===== src/rtl/bus_bridge_n.sv =====
// Peripheral bridge from the CPU M-stage data port to NUM_CH memory-mapped devices.
// Decodes per-channel base/mask windows, waits for device ready with a timeout, and reports errors.
module bus_bridge_n #(
  parameter int                   NUM_CH    = 2,
  parameter logic [NUM_CH*32-1:0] BASE      = {32'h0000_7F10, 32'h0000_7F00},
  parameter logic [NUM_CH*32-1:0] MASK      = {32'h0000_000F, 32'h0000_000F},
  parameter logic [NUM_CH-1:0]    WORD_ONLY = 2'b11,
  parameter int                   TIMEOUT   = 15
) (
  input  logic                   clk_i,
  input  logic                   reset_i,
  input  logic                   cpu_req_i,
  input  logic                   cpu_we_i,
  input  logic [31:0]            cpu_addr_i,
  input  logic [31:0]            cpu_wdata_i,
  input  logic [3:0]             cpu_byteen_i,
  output logic                   cpu_stall_o,
  output logic                   cpu_done_o,
  output logic                   cpu_err_o,
  output logic                   cpu_rvalid_o,
  output logic [31:0]            cpu_rdata_o,
  output logic [NUM_CH-1:0]      dev_sel_o,
  output logic [31:0]            dev_addr_o,
  output logic                   dev_we_o,
  output logic [31:0]            dev_wdata_o,
  output logic [3:0]             dev_byteen_o,
  input  logic [NUM_CH*32-1:0]   dev_rdata_i,
  input  logic [NUM_CH-1:0]      dev_ready_i
);

  localparam int SW = (NUM_CH > 1) ? $clog2(NUM_CH) : 1;
  localparam int CW = $clog2(TIMEOUT + 1);

  typedef enum logic [1:0] {IDLE, ACCESS, RESP, ERR} state_e;

  state_e          state_q, state_d;
  logic [SW-1:0]   sel_q, sel_d;
  logic [CW-1:0]   cnt_q, cnt_d;
  logic [31:0]     addr_q, addr_d;
  logic [31:0]     wdata_q, wdata_d;
  logic [31:0]     rdata_q, rdata_d;
  logic [3:0]      be_q, be_d;
  logic            we_q, we_d;

  logic [31:0]     base_a [NUM_CH];
  logic [31:0]     mask_a [NUM_CH];
  logic [31:0]     rd_a   [NUM_CH];
  logic [NUM_CH-1:0] hit;
  logic [SW-1:0]   hit_idx;
  logic            any_hit;

  for (genvar gi = 0; gi < NUM_CH; gi++) begin : g_win
    assign base_a[gi] = BASE[32*gi +: 32];
    assign mask_a[gi] = MASK[32*gi +: 32];
    assign rd_a[gi]   = dev_rdata_i[32*gi +: 32];
    assign hit[gi]    = ((cpu_addr_i & ~mask_a[gi]) == (base_a[gi] & ~mask_a[gi]));
  end

  // Scan downwards so the lowest matching window takes priority.
  always_comb begin
    hit_idx = '0;
    any_hit = 1'b0;
    for (int i = NUM_CH - 1; i >= 0; i--) begin
      if (hit[i]) begin
        hit_idx = SW'(i);
        any_hit = 1'b1;
      end
    end
  end

  always_comb begin
    state_d = state_q;
    sel_d   = sel_q;
    cnt_d   = cnt_q;
    addr_d  = addr_q;
    wdata_d = wdata_q;
    rdata_d = rdata_q;
    be_d    = be_q;
    we_d    = we_q;
    case (state_q)
      IDLE: begin
        if (cpu_req_i) begin
          we_d    = cpu_we_i;
          wdata_d = cpu_wdata_i;
          be_d    = cpu_byteen_i;
          sel_d   = hit_idx;
          addr_d  = cpu_addr_i & mask_a[hit_idx];
          cnt_d   = '0;
          if (!any_hit) begin
            state_d = ERR;
          end else if (cpu_we_i && WORD_ONLY[hit_idx] && (cpu_byteen_i != 4'b1111)) begin
            state_d = ERR;
          end else begin
            state_d = ACCESS;
          end
        end
      end
      ACCESS: begin
        if (dev_ready_i[sel_q]) begin
          state_d = RESP;
          if (!we_q) rdata_d = rd_a[sel_q];
        end else if (cnt_q == CW'(TIMEOUT - 1)) begin
          state_d = ERR;
        end else begin
          cnt_d = cnt_q + 1'b1;
        end
      end
      RESP:    state_d = IDLE;
      ERR:     state_d = IDLE;
      default: state_d = IDLE;
    endcase
  end

  always_ff @(posedge clk_i or posedge reset_i) begin
    if (reset_i) begin
      state_q <= IDLE;
      sel_q   <= '0;
      cnt_q   <= '0;
      addr_q  <= '0;
      wdata_q <= '0;
      rdata_q <= '0;
      be_q    <= '0;
      we_q    <= 1'b0;
    end else begin
      state_q <= state_d;
      sel_q   <= sel_d;
      cnt_q   <= cnt_d;
      addr_q  <= addr_d;
      wdata_q <= wdata_d;
      rdata_q <= rdata_d;
      be_q    <= be_d;
      we_q    <= we_d;
    end
  end

  // Outputs decode straight from state so an asynchronous reset clears them at once.
  assign cpu_stall_o  = (state_q != IDLE);
  assign cpu_done_o   = (state_q == RESP) || (state_q == ERR);
  assign cpu_err_o    = (state_q == ERR);
  assign cpu_rvalid_o = (state_q == RESP) && !we_q;
  assign cpu_rdata_o  = rdata_q;
  assign dev_sel_o    = (state_q == ACCESS) ? (NUM_CH'(1) << sel_q) : '0;
  assign dev_we_o     = (state_q == ACCESS) && we_q;
  assign dev_addr_o   = addr_q;
  assign dev_wdata_o  = wdata_q;
  assign dev_byteen_o = be_q;

endmodule


===== config.mk =====
export PLATFORM = asap7
export DESIGN_NAME = bus_bridge_n
export DESIGN_NICKNAME = d
export VERILOG_FILES = /design/src/rtl/bus_bridge_n.sv
export SDC_FILE = /design/constraint.sdc
export NUM_CORES = 1
export LEC_CHECK = 0
export ABC_AREA = 1
export BUFFER_PORTS_ARGS = -buffer_cell BUFx2_ASAP7_75t_R
export CAP_MARGIN = 30
export CORE_AREA = 2 2 12.2 14.9
export CORNER = WC
export DETAILED_ROUTE_END_ITERATION = 10
export DIE_AREA = 0 0 14.2 16.9
export GPL_ROUTABILITY_DRIVEN = 0
export PLACE_DENSITY = 0.82
export SETUP_SLACK_MARGIN = 2.0
export SLEW_MARGIN = 5
export SYNTH_ARGS = -nofsm -noshare
export SYNTH_HDL_FRONTEND = slang
export SYNTH_SLANG_ARGS = --single-unit

===== constraint.sdc =====
# times in ps, capacitances in fF
create_clock -name clk_i -period 740 [get_ports clk_i]
set_input_delay 148 -clock clk_i [delete_from_list [all_inputs] [get_ports clk_i]]
set_output_delay 148 -clock clk_i [all_outputs]
set_load 2 [all_outputs]

==> run_results.csv, run 1 <==
group,metric,value,unit
sta,fmaxAchievable,1710,MHz
worst_setup_path,rr_startpoint,"state_q[0]",
worst_setup_path,crit_start,"sel_q",
place,place_worst_setup_slack,213,ps
drt,m2Wirelength,530,um
finish,num_antenna_cells,0,
sta,setup-violations-final,0,
sta,fin_crit_sh,0.788,
worst_setup_path,reg2regPathDepth,6,
die,design.portCount,245,
finish,area_growth_syn_to_layout,32.1,%
worst_setup_path,path_depth,4,
worst_setup_path,cp.required,592,ps
worst_setup_path,crit_path_max_incr_delay,125,ps
finish,filler_cell_count,676,
logic_synthesis,synthSimpleGateAreaFrac,0.227,
logic_synthesis,synth_top_area_share,0.463,
global_routing,grt_max_degree,77,
worst_setup_path,crit-reg2reg-capture,"cpu_rdata_o[5]",
pwr,switching_power,0.000201,W
worst_setup_path,cp_startpoint_kind,"register",
logic_synthesis,synth.distinct_cells,20,
die,initial_utilization,0.512,
logic_synthesis,synthFlopType,"DFFASRHQNx1_ASAP7_75t_R",
global_routing,gr-usage-all-layers,0.0844,
pwr,leakagePower,781,nW
clock_tree,cts-buffers-inserted,9,
logic_synthesis,synth_comb_area_leader,"simple AND/OR/NAND/NOR gates",
worst_setup_path,timing.critical_path.buf_inv,3,
place,io_buffer_count,216,
flow_run,cap_violations,0,
drt,amount_of_wire_on_m3_after_detailed_routing,706,um
place,dp.final_hpwl,1440,um
logic_synthesis,yosysWarnings,1,
clock_tree,cts_htree_levels,3,
sta,slew_headroom,0.240,
worst_setup_path,kind_of_cell_adding_the_most_delay_to_the_critical_path,"buffers and inverters",
logic_synthesis,synthXorXnorAreaFrac,0,
logic_synthesis,yosys.cell_count.top_type,"INVx1_ASAP7_75t_R",
logic_synthesis,seq_area_frac_synth,0.463,
die,core_area,128,um^2
worst_setup_path,worst_path_most_repeated_cell,"BUFx2_ASAP7_75t_R",
global_routing,vias_in_the_first_global_route,4952,
logic_synthesis,netlist_top_cells_count,"90 x INVx1_ASAP7_75t_R, 80 x DFFASRHQNx1_ASAP7_75t_R, 74 x AO21x1_ASAP7_75t_R",
clock_tree,path_clk_slew,42,ps
die,design.die.area,240,um^2
clock_tree,cts_post_setup_buffers_inserted,0,
pwr,p_int,0.000314,W
drt,count_of_unresolved_drc_violations_after_routing,0,
worst_setup_path,crit_slowest_cell,"DFFASRHQNx1_ASAP7_75t_R",
die,die-width,14.2,um
worst_setup_path,worstPathMaxFanout,34,
drt,total_length_of_routed_wires,1710,um
outcome,outcome,"completed",
pwr,switching_share,0.390,
logic_synthesis,synth-async-reset-ratio,1.00,
pwr,p_comb_frac,0.482,
clock_tree,tritoncts_num_sinks,80,
drt,drt-initial-drc-count,106,
logic_synthesis,ys_ff_latch,80,
drt,wl_m4,286,um
pwr,power.ir.vdd_worst,2.32,mV
clock_tree,cts_resized,0,
worst_setup_path,path_class,"reg -> out",
sta,fin_setup_tns,0,ps
finish,final_net_count,939,
sta,slew_viol_final,0,
pwr,power-per-cell-area,5960,mW/mm^2
logic_synthesis,synth-adder-area-share,0,
logic_synthesis,post_synth_main_area_contributors,"DFFASRHQNx1_ASAP7_75t_R 46%, AO21x1_ASAP7_75t_R 9.9%, NOR2x1_ASAP7_75t_R 8.5%, NAND2x1_ASAP7_75t_R 7.5%, INVx1_ASAP7_75t_R 6.0%",
die,fp-row-count,47,
logic_synthesis,postSynthCellCount,513,
sta,timing_worst_slew_pin_value,243,ps
worst_setup_path,timing.critical_path.cells,"INVx2, BUFx2, NOR2x1, BUFx2",
logic_synthesis,netlist_area,65.6,um^2
drt,via_per_inst,5.66,
clock_tree,cts_tree,"done",
worst_setup_path,critical_path.endpoint_type,"primary output",
drt,route.vias.total,5093,
pwr,clkPwrFrac,0.123,
sta,fin_worst_hold_slack,77.3,ps
sta,grt_setup_unrepaired,"false",
finish,layout-drive-gt1-share,0.393,
clock_tree,cts_root_buf,"BUFx4_ASAP7_75t_R",
hold_path,timing.hold.worst.class,"in -> reg",
global_routing,grt_pass1_wl,2580,um
finish,final_core_utilization,0.676,
sta,layout_setup_ws,157,ps
finish,multi_input_area,26.5,um^2
logic_synthesis,synth.avg_cell_area,0.128,um^2
drt,drt_first_pass_iters,3,
pwr,share_seq_of_total_power,0.395,
worst_setup_path,critPathArrivalTime,435,ps
worst_setup_path,timing.reg2reg.setup_slack,201,ps
sta,fin_skew,6.13,ps
drt,postRouteAntennaNets,0,
drt,routed_wire_length_per_instance,1.90,um
sta,hold_fails_final_rpt,0,
place,placement.cell_area,84.6,um^2
logic_synthesis,synth_compound_area_frac,0.178,
global_routing,grt_overflow,0,
finish,area_occupied_by_registers,30.3,um^2
logic_synthesis,synthDominantAreaCellType,"DFFASRHQNx1_ASAP7_75t_R",
clock_tree,ctsHoldBuffers,0,
finish,layout.cell_area.non_filler,86.6,um^2
sta,fin_crit,583,ps
worst_setup_path,endpoint,"dev_sel_o[0]",
clock_tree,clockBufferDepth,2,
clock_tree,clkLatencyLatePin,93,ps
die,die_y,16.9,um
==> cell usage in the layout (no fill, tap or decap) <==
| cell | count |
|---|---|
| BUFx5_ASAP7_75t_R | 1 |
| AOI21x1_ASAP7_75t_R | 6 |
| DFFASRHQNx1_ASAP7_75t_R | 80 |
| OA21x2_ASAP7_75t_R | 36 |
| NAND2x1_ASAP7_75t_R | 56 |
| INVx4_ASAP7_75t_R | 1 |
| AND2x2_ASAP7_75t_R | 39 |
| TIEHIx1_ASAP7_75t_R | 80 |
| NOR3x1_ASAP7_75t_R | 1 |
| INVx5_ASAP7_75t_R | 1 |
| AND3x1_ASAP7_75t_R | 2 |
| NOR2x1_ASAP7_75t_R | 64 |
| OAI21x1_ASAP7_75t_R | 7 |
| BUFx4_ASAP7_75t_R | 9 |
| INVx2_ASAP7_75t_R | 2 |
| BUFx10_ASAP7_75t_R | 1 |
| AO21x1_ASAP7_75t_R | 74 |
| CKINVDCx5p33_ASAP7_75t_R | 1 |
| BUFx3_ASAP7_75t_R | 1 |
| BUFx6f_ASAP7_75t_R | 1 |
| TIELOx1_ASAP7_75t_R | 28 |
| INVx1_ASAP7_75t_R | 89 |
| INVx3_ASAP7_75t_R | 2 |
| BUFx2_ASAP7_75t_R | 218 |
| NAND2x2_ASAP7_75t_R | 2 |
| INVx6_ASAP7_75t_R | 2 |
| NAND3x1_ASAP7_75t_R | 2 |
==> metrics by stage <==
stage	cells	total power, W
floorplan	619	0.000386
global placement	884	0.000452
detailed placement	884	0.000456
CTS	900	0.000519
global route	900	0.000538
finish	900	0.000516
==> power by group through the flow <==
stage	Clock (W)	Combinational [W]	Sequential [W]
2_1_floorplan	0	0.000185	0.000200
3_3_place_gp	0	0.000246	0.000206
3_5_place_dp	0	0.000250	0.000206
4_1_cts	0.0000643	0.000251	0.000204
5_1_grt	0.0000682	0.000263	0.000207
6_report	0.0000635	0.000249	0.000204
==> final cells by class <==
type / instances / share of cell area
repair buffers: 221 / 0.188
tie cells: 108 / 0.0546
clock inverters: 6 / 0.00943
multi-input cells: 289 / 0.306
inverters: 92 / 0.0472
well taps: 94 / 0.0317
flip-flops and latches: 80 / 0.350
clock buffers: 10 / 0.0130
==> cell families after synthesis <==
kind of cell	Yosys count
AOI/OAI and AO/OA	123
buffers and inverters	142
DFF	80
other	2
and+or+nand+nor	166
==> state kept, by name (all words and copies together) (netlist names) <==
signal	cells
cnt_q	4
cpu_rdata_o	32
dev_addr_o	4
dev_byteen_o	4
dev_wdata_o	32
sel_q	1
state_q	2
we_q	1
==> routing by layer <==
layer	part of all wire	up-vias	track usage
M3	0.41	428	0.147
M4	0.17	141	0.0616
M6	0	0	0
M1	-	1994	-
M5	0.11	0	0.0575
M7	0	-	0
M2	0.31	2530	0.156
==> worst min path at each step <==
stage,from,to,slack [ps],depth (start not counted)
finish,cpu_wdata_i[2],dev_wdata_o[2],77,2
global route,cpu_wdata_i[21],dev_wdata_o[21],69,2
CTS,cpu_wdata_i[27],dev_wdata_o[27],75,2
detailed placement,cnt_q[2],cnt_q[2],97,1
global placement,cnt_q[2],cnt_q[2],94,1
floorplan,cnt_q[2],cnt_q[2],91,1
Power figures use the tool's default switching activity.
==> run 2, diff against run 1 <==
--- a/config.mk
+++ b/config.mk
@@ -8,12 +8,12 @@
 export ABC_AREA = 1
 export BUFFER_PORTS_ARGS = -buffer_cell BUFx2_ASAP7_75t_R
 export CAP_MARGIN = 30
-export CORE_AREA = 2 2 12.2 14.9
+export CORE_AREA = 2 2 12.5 15.3
 export CORNER = WC
 export DETAILED_ROUTE_END_ITERATION = 10
-export DIE_AREA = 0 0 14.2 16.9
+export DIE_AREA = 0 0 14.5 17.3
 export GPL_ROUTABILITY_DRIVEN = 0
-export PLACE_DENSITY = 0.82
+export PLACE_DENSITY = 0.78
 export SETUP_SLACK_MARGIN = 2.0
 export SLEW_MARGIN = 5
 export SYNTH_ARGS = -nofsm -noshare
==> constraint.sdc (replaced) <==
# times in ps, capacitances in fF
create_clock -name clk_i -period 570 [get_ports clk_i]
set_input_delay 114 -clock clk_i [delete_from_list [all_inputs] [get_ports clk_i]]
set_output_delay 114 -clock clk_i [all_outputs]
set_load 2 [all_outputs]
==> run_results.csv, run 2 (synthesis gave the netlist of run 1 again) <==
group,metric,value,unit
pwr,switching_power,0.000259,W
finish,final_common_cell,"BUFx2_ASAP7_75t_R",
outcome,outcome,"completed",
sta,layout_setup_ws,57.6,ps
clock_tree,clkLatencyLatePin,92,ps
global_routing,gr-usage-all-layers,0.0841,
clock_tree,cts_htree_levels,3,
global_routing,grt_overflow,0,
worst_setup_path,path_class,"reg -> out",
worst_setup_path,reg2regPathDepth,5,
global_routing,grt_max_degree,81,
drt,drt_first_pass_iters,4,
pwr,leakagePower,788,nW
flow_run,cap_violations,0,
die,initial_utilization,0.485,
hold_path,timing.hold.worst.class,"in -> reg",
die,core_area,135,um^2
finish,final_cell_mix,"220 x BUFx2_ASAP7_75t_R, 89 x INVx1_ASAP7_75t_R, 80 x DFFASRHQNx1_ASAP7_75t_R, 80 x TIEHIx1_ASAP7_75t_R, 74 x AO21x1_ASAP7_75t_R",
worst_setup_path,cp.required,456,ps
clock_tree,cts_post_setup_buffers_inserted,0,
clock_tree,cts-buffers-inserted,9,
sta,setup-violations-final,0,
finish,layout-drive-gt1-share,0.396,
sta,hold_fails_final_rpt,0,
worst_setup_path,rr_startpoint,"state_q[1]",
place,dp.final_hpwl,1500,um
pwr,clkPwrFrac,0.121,
pwr,share_seq_of_total_power,0.393,
worst_setup_path,crit_start,"sel_q",
drt,routed_wire_length_per_instance,1.97,um
sta,grt_setup_unrepaired,"false",
pwr,power-per-cell-area,7700,mW/mm^2
sta,fin_setup_tns,0,ps
sta,timing_worst_slew_pin_value,220,ps
worst_setup_path,critPathArrivalTime,398,ps
drt,total_length_of_routed_wires,1790,um
worst_setup_path,cp_startpoint_kind,"register",
die,design.portCount,245,
drt,route.vias.total,5120,
drt,via_per_inst,5.66,
pwr,design_power_total,0.000669,W
global_routing,vias_in_the_first_global_route,5020,
finish,num_antenna_cells,0,
sta,fin_skew,6.97,ps
drt,count_of_unresolved_drc_violations_after_routing,0,
drt,drt-initial-drc-count,105,
clock_tree,ctsHoldBuffers,0,
clock_tree,clockBufferDepth,2,
finish,final_net_count,942,
clock_tree,path_clk_slew,43,ps
die,die_y,17.3,um
worst_setup_path,worstPathMaxFanout,34,
clock_tree,cts_tree,"done",
sta,slew_viol_final,0,
die,fp-row-count,48,
pwr,switching_share,0.387,
finish,area_growth_syn_to_layout,32.6,%
hold_path,hold_path.startpoint,"cpu_wdata_i[6]",
clock_tree,cts_root_buf,"BUFx4_ASAP7_75t_R",
pwr,power.ir.vdd_worst,2.86,mV
global_routing,grt_pass1_wl,2690,um
die,die-width,14.5,um
sta,fmaxAchievable,1950,MHz
pwr,p_int,0.000409,W
drt,postRouteAntennaNets,0,
place,place_worst_setup_slack,95.0,ps
finish,final_core_utilization,0.644,
sta,fin_crit_sh,0.899,
worst_setup_path,critical_path.endpoint_type,"primary output",
place,io_buffer_count,216,
clock_tree,tritoncts_num_sinks,80,
clock_tree,cts_resized,0,
sta,fin_crit,512,ps
pwr,p_comb_frac,0.487,
sta,slew_headroom,0.312,
die,design.die.area,251,um^2
hold_path,timing.hold.worst_path_depth,2,
run 2: cell types whose count changed in the layout (fill, tap and decap cells not counted):
| cell | delta |
|---|---|
| BUFx2_ASAP7_75t_R | +2 |
| BUFx6f_ASAP7_75t_R | +2 |
| INVx6_ASAP7_75t_R | -2 |
| CKINVDCx5p33_ASAP7_75t_R | -1 |
| CKINVDCx6p67_ASAP7_75t_R | +1 |
| INVx3_ASAP7_75t_R | +1 |
run 2: path summary, 6_finish.rpt:
path                            slack, ps               to
max in group asynchronous             349   dev_wdata_o[8]
worst min register to register         96         cnt_q[2]
worst min-delay path                   43   dev_wdata_o[6]
worst max register to register         82  cpu_rdata_o[30]
worst max-delay path                   58     dev_sel_o[0]
min in group asynchronous              70       state_q[1]
run 2: layout make-up:
class                   instances  area [um^2]
fillers                       757         48.1
tie cells                     108         4.72
inverters                      92         4.08
clock inverters                 5        0.685
repair buffers                224         16.6
flip-flops and latches         80         30.3
multi-input cells             289         26.5
well taps                      96         2.80
clock buffers                  11         1.20
run 2: critical path, stage by stage (launching register included):
cell	delay, ps
DFFASRHQNx1_ASAP7_75t_R	122
INVx2_ASAP7_75t_R	25
BUFx3_ASAP7_75t_R	78
NOR2x1_ASAP7_75t_R	38
BUFx2_ASAP7_75t_R	42
run 2: metrics by stage:
stage	hold WS, ps	cell area, um^2	cells
floorplan	90.7	70.2	619
global placement	94.4	85.0	889
detailed placement	97.8	85.0	889
CTS	41.7	86.9	905
global route	36.6	86.9	905
finish	42.8	86.9	905
run 2: power groups by stage:
stage / clock [W] / combinational, W / sequential (W)
after floorplan: 0 / 0.000240 / 0.000260
after global placement: 0 / 0.000323 / 0.000265
after detailed placement: 0 / 0.000328 / 0.000266
after CTS: 0.0000818 / 0.000329 / 0.000263
after global routing: 0.0000859 / 0.000345 / 0.000267
final: 0.0000808 / 0.000326 / 0.000263
run 2: per-layer routing:
| layer | share of wire | up-vias | wire length (um) | GRT usage |
|---|---|---|---|---|
| M1 | - | 2000 | - | - |
| M2 | 0.31 | 2562 | 546 | 0.150 |
| M3 | 0.43 | 402 | 760 | 0.151 |
| M4 | 0.16 | 156 | 281 | 0.0614 |
| M5 | 0.11 | 0 | 197 | 0.0567 |
| M6 | 0 | 0 | 0 | 0 |
| M7 | 0 | - | 0 | 0 |
==> run 3, diff against run 2 <==
--- a/config.mk
+++ b/config.mk
@@ -8,12 +8,13 @@
 export ABC_AREA = 1
 export BUFFER_PORTS_ARGS = -buffer_cell BUFx2_ASAP7_75t_R
 export CAP_MARGIN = 30
-export CORE_AREA = 2 2 12.5 15.3
+export CORE_AREA = 2 2 10.2 18.5
 export CORNER = WC
+export CTS_BUF_LIST = BUFx2_ASAP7_75t_R
 export DETAILED_ROUTE_END_ITERATION = 10
-export DIE_AREA = 0 0 14.5 17.3
+export DIE_AREA = 0 0 12.2 20.5
 export GPL_ROUTABILITY_DRIVEN = 0
-export PLACE_DENSITY = 0.78
+export PLACE_DENSITY = 0.8
 export SETUP_SLACK_MARGIN = 2.0
 export SLEW_MARGIN = 5
 export SYNTH_ARGS = -nofsm -noshare
==> run_results.csv, run 3 (synthesis gave the netlist of run 1 again) <==
group,metric,value,unit
outcome,outcome,"completed",
sta,grt_setup_unrepaired,"false",
drt,via_per_inst,5.38,
global_routing,grt_overflow,0,
worst_setup_path,critical_path.endpoint_type,"primary output",
sta,slew_headroom,0.273,
drt,count_of_unresolved_drc_violations_after_routing,0,
worst_setup_path,critPathArrivalTime,400,ps
drt,postRouteAntennaNets,0,
pwr,power-per-cell-area,7460,mW/mm^2
die,core_area,131,um^2
global_routing,grt_max_degree,65,
drt,drt-initial-drc-count,167,
place,placement.cell_area,85.5,um^2
die,design.portCount,245,
clock_tree,tritoncts_num_sinks,80,
die,fp-row-count,60,
finish,area_growth_syn_to_layout,32.4,%
clock_tree,cts_tree,"done",
global_routing,gr-usage-all-layers,0.0772,
finish,final_common_cell,"BUFx2_ASAP7_75t_R",
drt,wl_m4,260,um
sta,fin_setup_tns,0,ps
sta,slew_viol_final,0,
die,design.die.area,250,um^2
global_routing,gr-max-usage-layer,"M2",
finish,layout.cell_area.non_filler,86.8,um^2
worst_setup_path,timing.critical_path.cells,"INVx2, BUFx3, NOR2x1, BUFx2",
place,io_buffer_count,216,
finish,instances_no_fill,927,
drt,m2Wirelength,575,um
hold_path,timing.hold.worst.class,"in -> reg",
clock_tree,cts_htree_levels,3,
sta,timing_worst_slew_pin_value,233,ps
clock_tree,clkLatencyLatePin,98,ps
finish,final_net_count,940,
global_routing,m3_usage,0.135,
sta,fin_crit_sh,0.901,
clock_tree,ctsHoldBuffers,0,
finish,final_cell_mix,"226 x BUFx2_ASAP7_75t_R, 89 x INVx1_ASAP7_75t_R, 80 x DFFASRHQNx1_ASAP7_75t_R, 80 x TIEHIx1_ASAP7_75t_R, 74 x AO21x1_ASAP7_75t_R",
place,dp_cells,911,
clock_tree,clockBufferDepth,2,
place,dp.final_hpwl,1360,um
sta,hold_fails_final_rpt,0,
worst_setup_path,worstPathMaxFanout,34,
finish,num_antenna_cells,0,
worst_setup_path,cp.required,456,ps
worst_setup_path,path_class,"reg -> out",
global_routing,global_route.usage.m2,0.159,
sta,fin_skew,9.27,ps
sta,setup-violations-final,0,
die,die-width,12.2,um
global_routing,global_route.usage.m4,0.0545,
drt,routed_wire_length_per_instance,1.78,um
drt,amount_of_wire_on_m3_after_detailed_routing,659,um
die,initial_utilization,0.500,
die,die_y,20.5,um
sta,fin_crit,514,ps
global_routing,grt_pass1_wl,2480,um
pwr,power.ir.vdd_worst,2.60,mV
pwr,leakagePower,774,nW
worst_setup_path,crit_path_max_incr_delay,121,ps
clock_tree,cts_root_buf,"BUFx2_ASAP7_75t_R",
sta,fin_worst_hold_slack,29.7,ps
worst_setup_path,crit_slowest_cell,"DFFASRHQNx1_ASAP7_75t_R",
worst_setup_path,cp_startpoint_kind,"register",
drt,total_length_of_routed_wires,1650,um
finish,layout-drive-gt1-share,0.394,
flow_run,cap_violations,0,
drt,route.vias.total,4990,
sta,fmaxAchievable,1950,MHz
global_routing,vias_in_the_first_global_route,4630,
drt,drt_first_pass_iters,2,
clock_tree,path_clk_slew,68,ps
clock_tree,cts-buffers-inserted,9,
## run 3: changes by cell type in the layout (fill, tap and decap cells not counted)
cell	previous run	this run
BUFx4_ASAP7_75t_R	9	0
BUFx2_ASAP7_75t_R	220	226
INVx2_ASAP7_75t_R	2	4
BUFx10_ASAP7_75t_R	1	0
BUFx3_ASAP7_75t_R	1	2
BUFx6f_ASAP7_75t_R	3	2
CKINVDCx6p67_ASAP7_75t_R	1	0
INVx3_ASAP7_75t_R	3	2
INVx4_ASAP7_75t_R	1	2
INVx6_ASAP7_75t_R	0	1
## run 3: where the power goes
group | internal (W) | switching [W] | leakage, nW
combinational | 0.000159 | 0.000161 | 559
clock | 0.0000175 | 0.0000472 | 17.7
sequential | 0.000216 | 0.0000472 | 198
## run 3: final cells by class
| class | count | area (um^2) |
|---|---|---|
| Timing Repair Buffer | 222 | 16.4 |
| Clock inverter | 7 | 0.583 |
| Clock buffer | 9 | 0.656 |
| Tie cell | 108 | 4.72 |
| Inverter | 92 | 4.08 |
| Multi-Input combinational cell | 289 | 26.5 |
| Fill cell | 765 | 44.4 |
| Sequential cell | 80 | 30.3 |
| Tap cell | 120 | 3.50 |
## run 3: final timing paths
kind                                    start  cells past startpoint  slack (ps)         endpoint
worst min register to register       cnt_q[2]                      1          93         cnt_q[2]
max in group asynchronous             reset_i                      3         374   cpu_rdata_o[1]
worst min-delay path            cpu_addr_i[1]                      2          30    dev_addr_o[1]
min in group asynchronous             reset_i                      2          49            sel_q
worst max register to register     state_q[0]                      6          86  cpu_rdata_o[17]
worst max-delay path                    sel_q                      4          56     dev_sel_o[0]
## run 3: stage by stage
| step | utilization | setup slack (ps) | power, W |
|---|---|---|---|
| CTS | 0.661 | 12.8 | 0.000654 |
| floorplan | - | 86.7 | 0.000500 |
| detailed placement | 0.652 | 110 | 0.000590 |
| finish | 0.661 | 56.3 | 0.000648 |
| global route | 0.661 | 25.9 | 0.000678 |
| global placement | 0.652 | 119 | 0.000586 |
## run 3: worst max-delay path, delay by kind of cell (launching register included)
| kind | cells | cell delay (ps) |
|---|---|---|
| AND/OR/NAND/NOR | 1 | 38 |
| flip-flops | 1 | 121 |
| buffers and inverters | 3 | 140 |
## run 3: metal layers
metal / up-vias / part of all wire
M1: 1996 / -
M2: 2472 / 0.35
M3: 394 / 0.40
M4: 128 / 0.16
M5: 0 / 0.092
M6: 0 / 0
M7: - / 0
## run 3: repair_timing
item / CTS / global route
resized for setup: 0 / 1
setup endpoints to repair: 0 / 1
setup buffers: 0 / 0
